**src/rtl/axi4_lite_modport_regs_pkg.sv**
```systemverilog
// axi4_lite_modport_regs_pkg: response codes, lane constant and address-decode helpers.
// Macro AXI4_LITE_MODPORT_REGS_SLVERR_EN: when defined, out-of-range accesses answer SLVERR.
package axi4_lite_modport_regs_pkg;

    typedef enum logic [1:0] {
        OKAY   = 2'b00,
        EXOKAY = 2'b01,
        SLVERR = 2'b10,
        DECERR = 2'b11
    } resp_t;

    // Byte-lane LSB for a 32-bit bus; a 64-bit bus adds one.
    localparam int ADDR_LSB = 2;

`ifdef AXI4_LITE_MODPORT_REGS_SLVERR_EN
    localparam bit SLVERR_EN = 1'b1;
`else
    localparam bit SLVERR_EN = 1'b0;
`endif

    function automatic int unsigned reg_index(input logic [63:0] addr, input int lsb, input int num_regs);
        return 32'((addr >> lsb) & (64'(num_regs) - 64'd1));
    endfunction

    // In range when every bit above the index field is zero.
    function automatic bit in_range(input logic [63:0] addr, input int top_lsb);
        return (addr >> top_lsb) == 64'd0;
    endfunction

    function automatic resp_t access_resp(input bit ok);
        return (ok || !SLVERR_EN) ? OKAY : SLVERR;
    endfunction

endpackage

```
**src/rtl/axi4_lite_if.sv**
```systemverilog
// axi4_lite_if: AXI4-Lite signal bundle with master and slave modports.
interface axi4_lite_if #(
    parameter int ADDR_BIT_WIDTH = 32,
    parameter int DATA_BIT_WIDTH = 32
);
    logic [ADDR_BIT_WIDTH-1:0]   awaddr;
    logic [2:0]                  awprot;
    logic                        awvalid;
    logic                        awready;
    logic [DATA_BIT_WIDTH-1:0]   wdata;
    logic [DATA_BIT_WIDTH/8-1:0] wstrb;
    logic                        wvalid;
    logic                        wready;
    logic [1:0]                  bresp;
    logic                        bvalid;
    logic                        bready;
    logic [ADDR_BIT_WIDTH-1:0]   araddr;
    logic [2:0]                  arprot;
    logic                        arvalid;
    logic                        arready;
    logic [DATA_BIT_WIDTH-1:0]   rdata;
    logic [1:0]                  rresp;
    logic                        rvalid;
    logic                        rready;

    modport slv_port (
        input  awaddr, awprot, awvalid, output awready,
        input  wdata, wstrb, wvalid,    output wready,
        output bresp, bvalid,           input  bready,
        input  araddr, arprot, arvalid, output arready,
        output rdata, rresp, rvalid,    input  rready
    );

    modport mst_port (
        output awaddr, awprot, awvalid, input  awready,
        output wdata, wstrb, wvalid,    input  wready,
        input  bresp, bvalid,           output bready,
        output araddr, arprot, arvalid, input  arready,
        input  rdata, rresp, rvalid,    output rready
    );
endinterface

```
**src/rtl/axi4_lite_modport_regs_wr_join.sv**
```systemverilog
// axi4_lite_modport_regs_wr_join: buffers AW and W independently, pairs them into a commit, owns the B channel.
// Ports: i_aw*/o_awready, i_w*/o_wready, o_bvalid/o_bresp/i_bready bus side;
//        o_commit (in-range register write strobe), o_idx, o_data, o_strb toward the register array.
module axi4_lite_modport_regs_wr_join
    import axi4_lite_modport_regs_pkg::*;
#(
    parameter int ADDR_BIT_WIDTH = 32,
    parameter int DATA_BIT_WIDTH = 32,
    parameter int NUM_REGS       = 4,
    parameter int LSB            = ADDR_LSB
) (
    input  logic                         i_clk,
    input  logic                         i_rst,
    input  logic [ADDR_BIT_WIDTH-1:0]    i_awaddr,
    input  logic                         i_awvalid,
    output logic                         o_awready,
    input  logic [DATA_BIT_WIDTH-1:0]    i_wdata,
    input  logic [DATA_BIT_WIDTH/8-1:0]  i_wstrb,
    input  logic                         i_wvalid,
    output logic                         o_wready,
    output logic                         o_bvalid,
    output logic [1:0]                   o_bresp,
    input  logic                         i_bready,
    output logic                         o_commit,
    output logic [$clog2(NUM_REGS)-1:0]  o_idx,
    output logic [DATA_BIT_WIDTH-1:0]    o_data,
    output logic [DATA_BIT_WIDTH/8-1:0]  o_strb
);
    localparam int IDX_W = $clog2(NUM_REGS);

    logic                        r_aw_full;
    logic                        r_w_full;
    logic [ADDR_BIT_WIDTH-1:0]   r_awaddr;
    logic [DATA_BIT_WIDTH-1:0]   r_wdata;
    logic [DATA_BIT_WIDTH/8-1:0] r_wstrb;
    logic                        w_aw_hs;
    logic                        w_w_hs;
    logic                        w_commit;
    logic                        w_in_range;
    logic                        w_aw_full_n;
    logic                        w_w_full_n;
    logic                        w_bvalid_n;
    logic [ADDR_BIT_WIDTH-1:0]   w_awaddr;

    // A handshake in this cycle counts as a full buffer, so a same-edge AW+W commits immediately.
    always_comb begin
        w_aw_hs     = i_awvalid & o_awready;
        w_w_hs      = i_wvalid & o_wready;
        w_awaddr    = r_aw_full ? r_awaddr : i_awaddr;
        o_data      = r_w_full ? r_wdata : i_wdata;
        o_strb      = r_w_full ? r_wstrb : i_wstrb;
        w_in_range  = in_range(64'(w_awaddr), LSB + IDX_W);
        o_idx       = IDX_W'(reg_index(64'(w_awaddr), LSB, NUM_REGS));
        w_commit    = (r_aw_full | w_aw_hs) & (r_w_full | w_w_hs) & ~o_bvalid;
        o_commit    = w_commit & w_in_range;
        w_aw_full_n = ~w_commit & (r_aw_full | w_aw_hs);
        w_w_full_n  = ~w_commit & (r_w_full | w_w_hs);
        w_bvalid_n  = w_commit | (o_bvalid & ~i_bready);
    end

    always_ff @(posedge i_clk or posedge i_rst) begin
        if (i_rst) begin
            r_aw_full <= 1'b0;
            r_w_full  <= 1'b0;
            r_awaddr  <= '0;
            r_wdata   <= '0;
            r_wstrb   <= '0;
            o_awready <= 1'b0;
            o_wready  <= 1'b0;
            o_bvalid  <= 1'b0;
            o_bresp   <= OKAY;
        end else begin
            r_aw_full <= w_aw_full_n;
            r_w_full  <= w_w_full_n;
            if (w_aw_hs) r_awaddr <= i_awaddr;
            if (w_w_hs) begin
                r_wdata <= i_wdata;
                r_wstrb <= i_wstrb;
            end
            o_awready <= ~w_aw_full_n & ~w_bvalid_n;
            o_wready  <= ~w_w_full_n & ~w_bvalid_n;
            o_bvalid  <= w_bvalid_n;
            if (w_commit) o_bresp <= access_resp(w_in_range);
        end
    end
endmodule

```
**src/rtl/axi4_lite_modport_regs.sv**
```systemverilog
// axi4_lite_modport_regs: AXI4-Lite slave register file of NUM_REGS data-width registers.
// Ports: i_clk, i_rst (async, active-high), if_s_axi (axi4_lite_if.slv_port),
//        o_regs (register k at [k*DATA_BIT_WIDTH +: DATA_BIT_WIDTH]).
// Macro AXI4_LITE_MODPORT_REGS_SLVERR_EN: out-of-range accesses answer SLVERR instead of OKAY.
module axi4_lite_modport_regs
    import axi4_lite_modport_regs_pkg::*;
#(
    parameter int ADDR_BIT_WIDTH = 32,
    parameter int DATA_BIT_WIDTH = 32,
    parameter int NUM_REGS       = 4
) (
    input  logic                               i_clk,
    input  logic                               i_rst,
    axi4_lite_if.slv_port                      if_s_axi,
    output logic [NUM_REGS*DATA_BIT_WIDTH-1:0] o_regs
);
    localparam int LSB    = (DATA_BIT_WIDTH == 64) ? ADDR_LSB + 1 : ADDR_LSB;
    localparam int IDX_W  = $clog2(NUM_REGS);
    localparam int STRB_W = DATA_BIT_WIDTH / 8;

    logic [DATA_BIT_WIDTH-1:0] r_regs [NUM_REGS];
    logic                      w_commit;
    logic [IDX_W-1:0]          w_widx;
    logic [DATA_BIT_WIDTH-1:0] w_wdata;
    logic [STRB_W-1:0]         w_wstrb;
    logic                      w_ar_hs;
    logic                      w_ar_in_range;
    logic                      w_rvalid_n;
    logic [IDX_W-1:0]          w_ridx;
    logic                      w_unused;

    // Protection bits carry no meaning for this block.
    assign w_unused = ^{if_s_axi.awprot, if_s_axi.arprot};

    axi4_lite_modport_regs_wr_join #(
        .ADDR_BIT_WIDTH (ADDR_BIT_WIDTH),
        .DATA_BIT_WIDTH (DATA_BIT_WIDTH),
        .NUM_REGS       (NUM_REGS),
        .LSB            (LSB)
    ) u_wr_join (
        .i_clk     (i_clk),
        .i_rst     (i_rst),
        .i_awaddr  (if_s_axi.awaddr),
        .i_awvalid (if_s_axi.awvalid),
        .o_awready (if_s_axi.awready),
        .i_wdata   (if_s_axi.wdata),
        .i_wstrb   (if_s_axi.wstrb),
        .i_wvalid  (if_s_axi.wvalid),
        .o_wready  (if_s_axi.wready),
        .o_bvalid  (if_s_axi.bvalid),
        .o_bresp   (if_s_axi.bresp),
        .i_bready  (if_s_axi.bready),
        .o_commit  (w_commit),
        .o_idx     (w_widx),
        .o_data    (w_wdata),
        .o_strb    (w_wstrb)
    );

    always_comb begin
        w_ar_hs       = if_s_axi.arvalid & if_s_axi.arready;
        w_ridx        = IDX_W'(reg_index(64'(if_s_axi.araddr), LSB, NUM_REGS));
        w_ar_in_range = in_range(64'(if_s_axi.araddr), LSB + IDX_W);
        w_rvalid_n    = w_ar_hs | (if_s_axi.rvalid & ~if_s_axi.rready);
    end

    // Read data samples r_regs before this edge's write lands, so a colliding read sees the old value.
    always_ff @(posedge i_clk or posedge i_rst) begin
        if (i_rst) begin
            r_regs           <= '{default: '0};
            if_s_axi.arready <= 1'b0;
            if_s_axi.rvalid  <= 1'b0;
            if_s_axi.rdata   <= '0;
            if_s_axi.rresp   <= OKAY;
        end else begin
            if (w_commit) begin
                for (int i = 0; i < STRB_W; i++) begin
                    if (w_wstrb[i]) r_regs[w_widx][i*8 +: 8] <= w_wdata[i*8 +: 8];
                end
            end
            if_s_axi.arready <= ~w_rvalid_n;
            if_s_axi.rvalid  <= w_rvalid_n;
            if (w_ar_hs) begin
                if_s_axi.rdata <= w_ar_in_range ? r_regs[w_ridx] : '0;
                if_s_axi.rresp <= access_resp(w_ar_in_range);
            end
        end
    end

    for (genvar k = 0; k < NUM_REGS; k++) begin : g_flat
        assign o_regs[k*DATA_BIT_WIDTH +: DATA_BIT_WIDTH] = r_regs[k];
    end
endmodule

```
**src/flat_wrapper.sv**
```systemverilog
// flat-port wrapper written by rule: the top's interface ports become plain ports
module axi4_lite_modport_regs_flat import axi4_lite_modport_regs_pkg::*;
#(
    parameter int ADDR_BIT_WIDTH = 32,
    parameter int DATA_BIT_WIDTH = 32,
    parameter int NUM_REGS       = 4
)
  (i_clk, i_rst, o_regs, if_s_axi_awaddr, if_s_axi_awprot, if_s_axi_awvalid, if_s_axi_awready, if_s_axi_wdata, if_s_axi_wstrb, if_s_axi_wvalid, if_s_axi_wready, if_s_axi_bresp, if_s_axi_bvalid, if_s_axi_bready, if_s_axi_araddr, if_s_axi_arprot, if_s_axi_arvalid, if_s_axi_arready, if_s_axi_rdata, if_s_axi_rresp, if_s_axi_rvalid, if_s_axi_rready);
  axi4_lite_if #(.ADDR_BIT_WIDTH(ADDR_BIT_WIDTH), .DATA_BIT_WIDTH(DATA_BIT_WIDTH)) if_s_axi_i ();
  input  logic i_clk;
  input  logic i_rst;
  output logic [NUM_REGS*DATA_BIT_WIDTH-1:0] o_regs;
  input wire logic [$bits(if_s_axi_i.awaddr)-1:0] if_s_axi_awaddr;
  input wire logic [$bits(if_s_axi_i.awprot)-1:0] if_s_axi_awprot;
  input wire logic [$bits(if_s_axi_i.awvalid)-1:0] if_s_axi_awvalid;
  output wire logic [$bits(if_s_axi_i.awready)-1:0] if_s_axi_awready;
  input wire logic [$bits(if_s_axi_i.wdata)-1:0] if_s_axi_wdata;
  input wire logic [$bits(if_s_axi_i.wstrb)-1:0] if_s_axi_wstrb;
  input wire logic [$bits(if_s_axi_i.wvalid)-1:0] if_s_axi_wvalid;
  output wire logic [$bits(if_s_axi_i.wready)-1:0] if_s_axi_wready;
  output wire logic [$bits(if_s_axi_i.bresp)-1:0] if_s_axi_bresp;
  output wire logic [$bits(if_s_axi_i.bvalid)-1:0] if_s_axi_bvalid;
  input wire logic [$bits(if_s_axi_i.bready)-1:0] if_s_axi_bready;
  input wire logic [$bits(if_s_axi_i.araddr)-1:0] if_s_axi_araddr;
  input wire logic [$bits(if_s_axi_i.arprot)-1:0] if_s_axi_arprot;
  input wire logic [$bits(if_s_axi_i.arvalid)-1:0] if_s_axi_arvalid;
  output wire logic [$bits(if_s_axi_i.arready)-1:0] if_s_axi_arready;
  output wire logic [$bits(if_s_axi_i.rdata)-1:0] if_s_axi_rdata;
  output wire logic [$bits(if_s_axi_i.rresp)-1:0] if_s_axi_rresp;
  output wire logic [$bits(if_s_axi_i.rvalid)-1:0] if_s_axi_rvalid;
  input wire logic [$bits(if_s_axi_i.rready)-1:0] if_s_axi_rready;
  assign if_s_axi_i.awaddr = if_s_axi_awaddr;
  assign if_s_axi_i.awprot = if_s_axi_awprot;
  assign if_s_axi_i.awvalid = if_s_axi_awvalid;
  assign if_s_axi_awready = if_s_axi_i.awready;
  assign if_s_axi_i.wdata = if_s_axi_wdata;
  assign if_s_axi_i.wstrb = if_s_axi_wstrb;
  assign if_s_axi_i.wvalid = if_s_axi_wvalid;
  assign if_s_axi_wready = if_s_axi_i.wready;
  assign if_s_axi_bresp = if_s_axi_i.bresp;
  assign if_s_axi_bvalid = if_s_axi_i.bvalid;
  assign if_s_axi_i.bready = if_s_axi_bready;
  assign if_s_axi_i.araddr = if_s_axi_araddr;
  assign if_s_axi_i.arprot = if_s_axi_arprot;
  assign if_s_axi_i.arvalid = if_s_axi_arvalid;
  assign if_s_axi_arready = if_s_axi_i.arready;
  assign if_s_axi_rdata = if_s_axi_i.rdata;
  assign if_s_axi_rresp = if_s_axi_i.rresp;
  assign if_s_axi_rvalid = if_s_axi_i.rvalid;
  assign if_s_axi_i.rready = if_s_axi_rready;
  axi4_lite_modport_regs #(.ADDR_BIT_WIDTH(ADDR_BIT_WIDTH), .DATA_BIT_WIDTH(DATA_BIT_WIDTH), .NUM_REGS(NUM_REGS)) u_core (.i_clk(i_clk), .i_rst(i_rst), .if_s_axi(if_s_axi_i), .o_regs(o_regs));
endmodule
```
**config.mk**
```make
export PLATFORM = ihp-sg13g2
export DESIGN_NAME = axi4_lite_modport_regs_flat
export DESIGN_NICKNAME = d
export VERILOG_FILES = /design/src/rtl/axi4_lite_modport_regs_pkg.sv /design/src/rtl/axi4_lite_if.sv /design/src/rtl/axi4_lite_modport_regs_wr_join.sv /design/src/rtl/axi4_lite_modport_regs.sv /design/src/flat_wrapper.sv
export SDC_FILE = /design/constraint.sdc
export NUM_CORES = 1
export LEC_CHECK = 0
export BUFFER_PORTS_ARGS = -buffer_cell sg13g2_buf_2
export CORE_ASPECT_RATIO = 1.25
export CORE_MARGIN = 20
export CORE_UTILIZATION = 45
export DETAILED_ROUTE_END_ITERATION = 10
export PLACE_DENSITY = 0.73
export SYNTH_ARGS = -nofsm -noshare
export SYNTH_HDL_FRONTEND = slang
export SYNTH_SLANG_ARGS = --single-unit
```
**constraint.sdc**
```tcl
create_clock -name i_clk -period 5 [get_ports i_clk]
set_clock_uncertainty 0.15 [all_clocks]
set_input_delay 0.5 -clock i_clk [delete_from_list [all_inputs] [get_ports i_clk]]
set_output_delay 0.5 -clock i_clk [all_outputs]
set_load 0.02 [all_outputs]
```
==> flow_metrics.py <==
metrics = {
    "status": {
        "status": "complete, no violations",
    },
    "place": {
        "post-dp-hpwl_um": 31900,
        "place_area_sq_um": 21200,
        "gp_congestion": 0.572,
        "place.port_buffers": 267,
    },
    "logic_synthesis": {
        "synth_top_area_share_pct": 60.8,
        "synth_largest_area_cell": "dfrbpq_1",
        "synthesis.area_sq_um": 18800,
        "synth_warnings": 1,
        "netlist_top_cells_area": "dfrbpq_1 61%, mux2_1 22%, mux4_1 6.5%",
        "synth.distinct_cells": 27,
        "netlist_instances": 696,
        "ys.flop_type": "dfrbpq_1",
        "syn_area_per_cell_sq_um": 27.0,
        "ys_seq_elements": 233,
        "ys_seq_area_share_pct": 60.8,
    },
    "power_and_ir_drop": {
        "p_total_w": 0.00528,
        "vdd_ir_drop_max_mv": 2.58,
        "power_density_nw_per_um2": 230,
        "leakage_nw": 1290,
    },
    "floorplan": {
        "start_util_pct": 46.2,
        "num_io_pins": 282,
        "rows": 59,
        "dieArea_sq_um": 59800,
        "taps": 0,
        "die_w_um": 223,
        "core_sq_um": 40700,
        "dieHeight_um": 268,
    },
    "setup_path": {
        "worstPathMaxFanout": 8,
        "required_ns": 5.01,
        "endpoint_kind": "register",
        "regToRegSetupSlack_ns": 2.33,
        "start_kind": "input pin",
        "arrival_ns": 2.77,
        "worstSetupPathType": "in2reg",
    },
    "sta": {
        "max_slew_margin_pct": 56.7,
        "drv_fanout": 0,
        "final-setup-viol-count": 0,
        "setup_tns_ns": 0,
        "tightestPinTransition_ns": 1.09,
        "drv_slew": 0,
        "fmaxAchievable_mhz": 362,
        "finalCriticalPeriod_ns": 2.76,
        "hold_slack_ns": 0.164,
        "hold_viol_final": 0,
        "finalCritPeriodShare_pct": 55.2,
        "rsz0062_at_grt": "false",
    },
    "layout": {
        "fillers": 2005,
        "layout_common_cells": "267 x buf_2, 233 x dfrbpq_1, 225 x mux2_1",
        "num_antenna_cells": 0,
        "multiInputGateArea_sq_um": 6620,
        "final_common_cell": "buf_2",
        "areaGrowthSynthToFinish_pct": 22.1,
        "regArea_sq_um": 11400,
        "drive_gt1_share_pct": 30.7,
        "fin_nets": 1143,
        "final_cell_area_sq_um": 22900,
    },
    "clocking": {
        "cts.path.max_buffers": 3,
        "path_clk_slew_ns": 0.02,
        "cts_setup_buffers": 0,
        "cts_root_buffer": "buf_8",
        "cts_tree": "built",
        "post_cts_resized": 0,
        "clock_latency_ns": 0.29,
        "cts-buffers-inserted": 39,
        "hold_buffers": 0,
        "htree_levels": 3,
        "cts.sinks": 233,
    },
    "route": {
        "vias": 6708,
        "dr.pass1.iters": 4,
        "post_drt_wl_per_cell_um": 39.5,
        "viasPerCell": 6.50,
        "drc": 0,
        "antenna_left": 0,
        "drtIter0Drc": 307,
        "wl_um": 40800,
    },
    "global_route": {
        "overflow": 0,
        "grt_max_degree": 9,
        "grt_pass1_vias": 7277,
        "grt.total_usage_pct": 8.79,
        "antenna_found_initial": 0,
        "grt_pass1_wl_um": 58900,
    },
    "min_path": {
        "min_path_type": "reg2reg",
    },
    "flow_run": {
        "maxCapViolations": 0,
    },
}
[worst max-delay path, cell delays in order]
cell	delay, ns
buf_2	0.07
nor4_1	0.17
and4_1	0.20
nand4_1	0.32
buf_1	0.20
buf_1	0.17
a221oi_1	0.83
mux2_1	0.31
[cell families (layout without fill, tap and decap cells)]
| group | count (synthesis) | after routing | synth area share, % |
|---|---|---|---|
| AOI/OAI and AO/OA | 56 | 56 | 3.48 |
| buffers and inverters | 88 | 421 | 4.01 |
| other | 1 | 4 | 0.0386 |
| and+or+nand+nor | 61 | 61 | 3.51 |
| DFF | 233 | 233 | 60.8 |
| muxes | 257 | 257 | 28.2 |
[cell usage after synthesis (2+ instances only)]
| master | n |
|---|---|
| o21ai_1 | 5 |
| and4_1 | 2 |
| buf_16 | 2 |
| nand2b_1 | 2 |
| a21oi_1 | 2 |
| buf_1 | 30 |
| buf_2 | 6 |
| a22oi_1 | 33 |
| dfrbpq_1 | 233 |
| nand2b_2 | 4 |
| nor4_1 | 14 |
| nor2_1 | 5 |
| nand4_1 | 3 |
| nor4_2 | 4 |
| mux4_1 | 32 |
| nor2b_1 | 5 |
| buf_4 | 13 |
| nand2_1 | 11 |
| inv_1 | 37 |
| a221oi_1 | 16 |
| mux2_1 | 225 |
| or4_1 | 3 |
| nor3_1 | 5 |
[worst paths after layout]
check / from / endpoint / cells past startpoint
min in group asynchronous: i_rst / u_core.u_wr_join.r_awaddr[9]$_DFFE_PP0P_ / 2
max: if_s_axi_awaddr[19] / u_core.o_regs[32]$_DFFE_PP0P_ / 8
min reg2reg: u_core.u_wr_join.r_awaddr[20]$_DFFE_PP0P_ / u_core.u_wr_join.r_awaddr[20]$_DFFE_PP0P_ / 1
min: u_core.u_wr_join.r_awaddr[20]$_DFFE_PP0P_ / u_core.u_wr_join.r_awaddr[20]$_DFFE_PP0P_ / 1
max reg2reg: u_core.u_wr_join.o_awready$_DFF_PP0_ / u_core.o_regs[32]$_DFFE_PP0P_ / 7
max in group asynchronous: i_rst / u_core.o_regs[6]$_DFFE_PP0P_ / 7
[routing by layer]
layer / part of all wire (%) / wire [um] / vias to the layer above / global-route usage (%)
Metal4: 1.6 / 647 / 0 / 0
Metal3: 47 / 19100 / 57 / 14.7
Metal2: 52 / 21000 / 3182 / 21.0
Metal1: - / - / 3469 / -
Metal5: 0 / 0 / - / 0
[metrics by stage]
stage | utilization [%] | setup slack, ns | std cells
after detailed placement | 52.2 | 1.93 | 989
after CTS | 56.4 | 2.24 | 1032
final | 56.4 | 2.24 | 1032
after global placement | 52.2 | 1.98 | 989
after global routing | 56.4 | 2.09 | 1032
after floorplan | - | 0.201 | 699
[power breakdown]
part           internal (W)  switching [W]
registers           0.00291      0.0000989
logic              0.000350       0.000290
clock network       0.00109       0.000536
[area by class of cell]
class	count	area share, %
clock inverter	1	0.0237
inverter	37	0.878
clock buffer	42	7.45
timing repair buffer	341	12.9
multi-input combinational	374	28.8
sequential	233	49.8
tie	4	0.127
[sequential cells by signal, summed over array words and instances (netlist names), 4 cells and up]
register and flops:
u_core.if_s_axi.rdata 32, u_core.o_regs 128, u_core.u_wr_join.r_awaddr 30, u_core.u_wr_join.r_wdata 32, u_core.u_wr_join.r_wstrb 4
No activity file was read; power rests on OpenSTA's default activity.
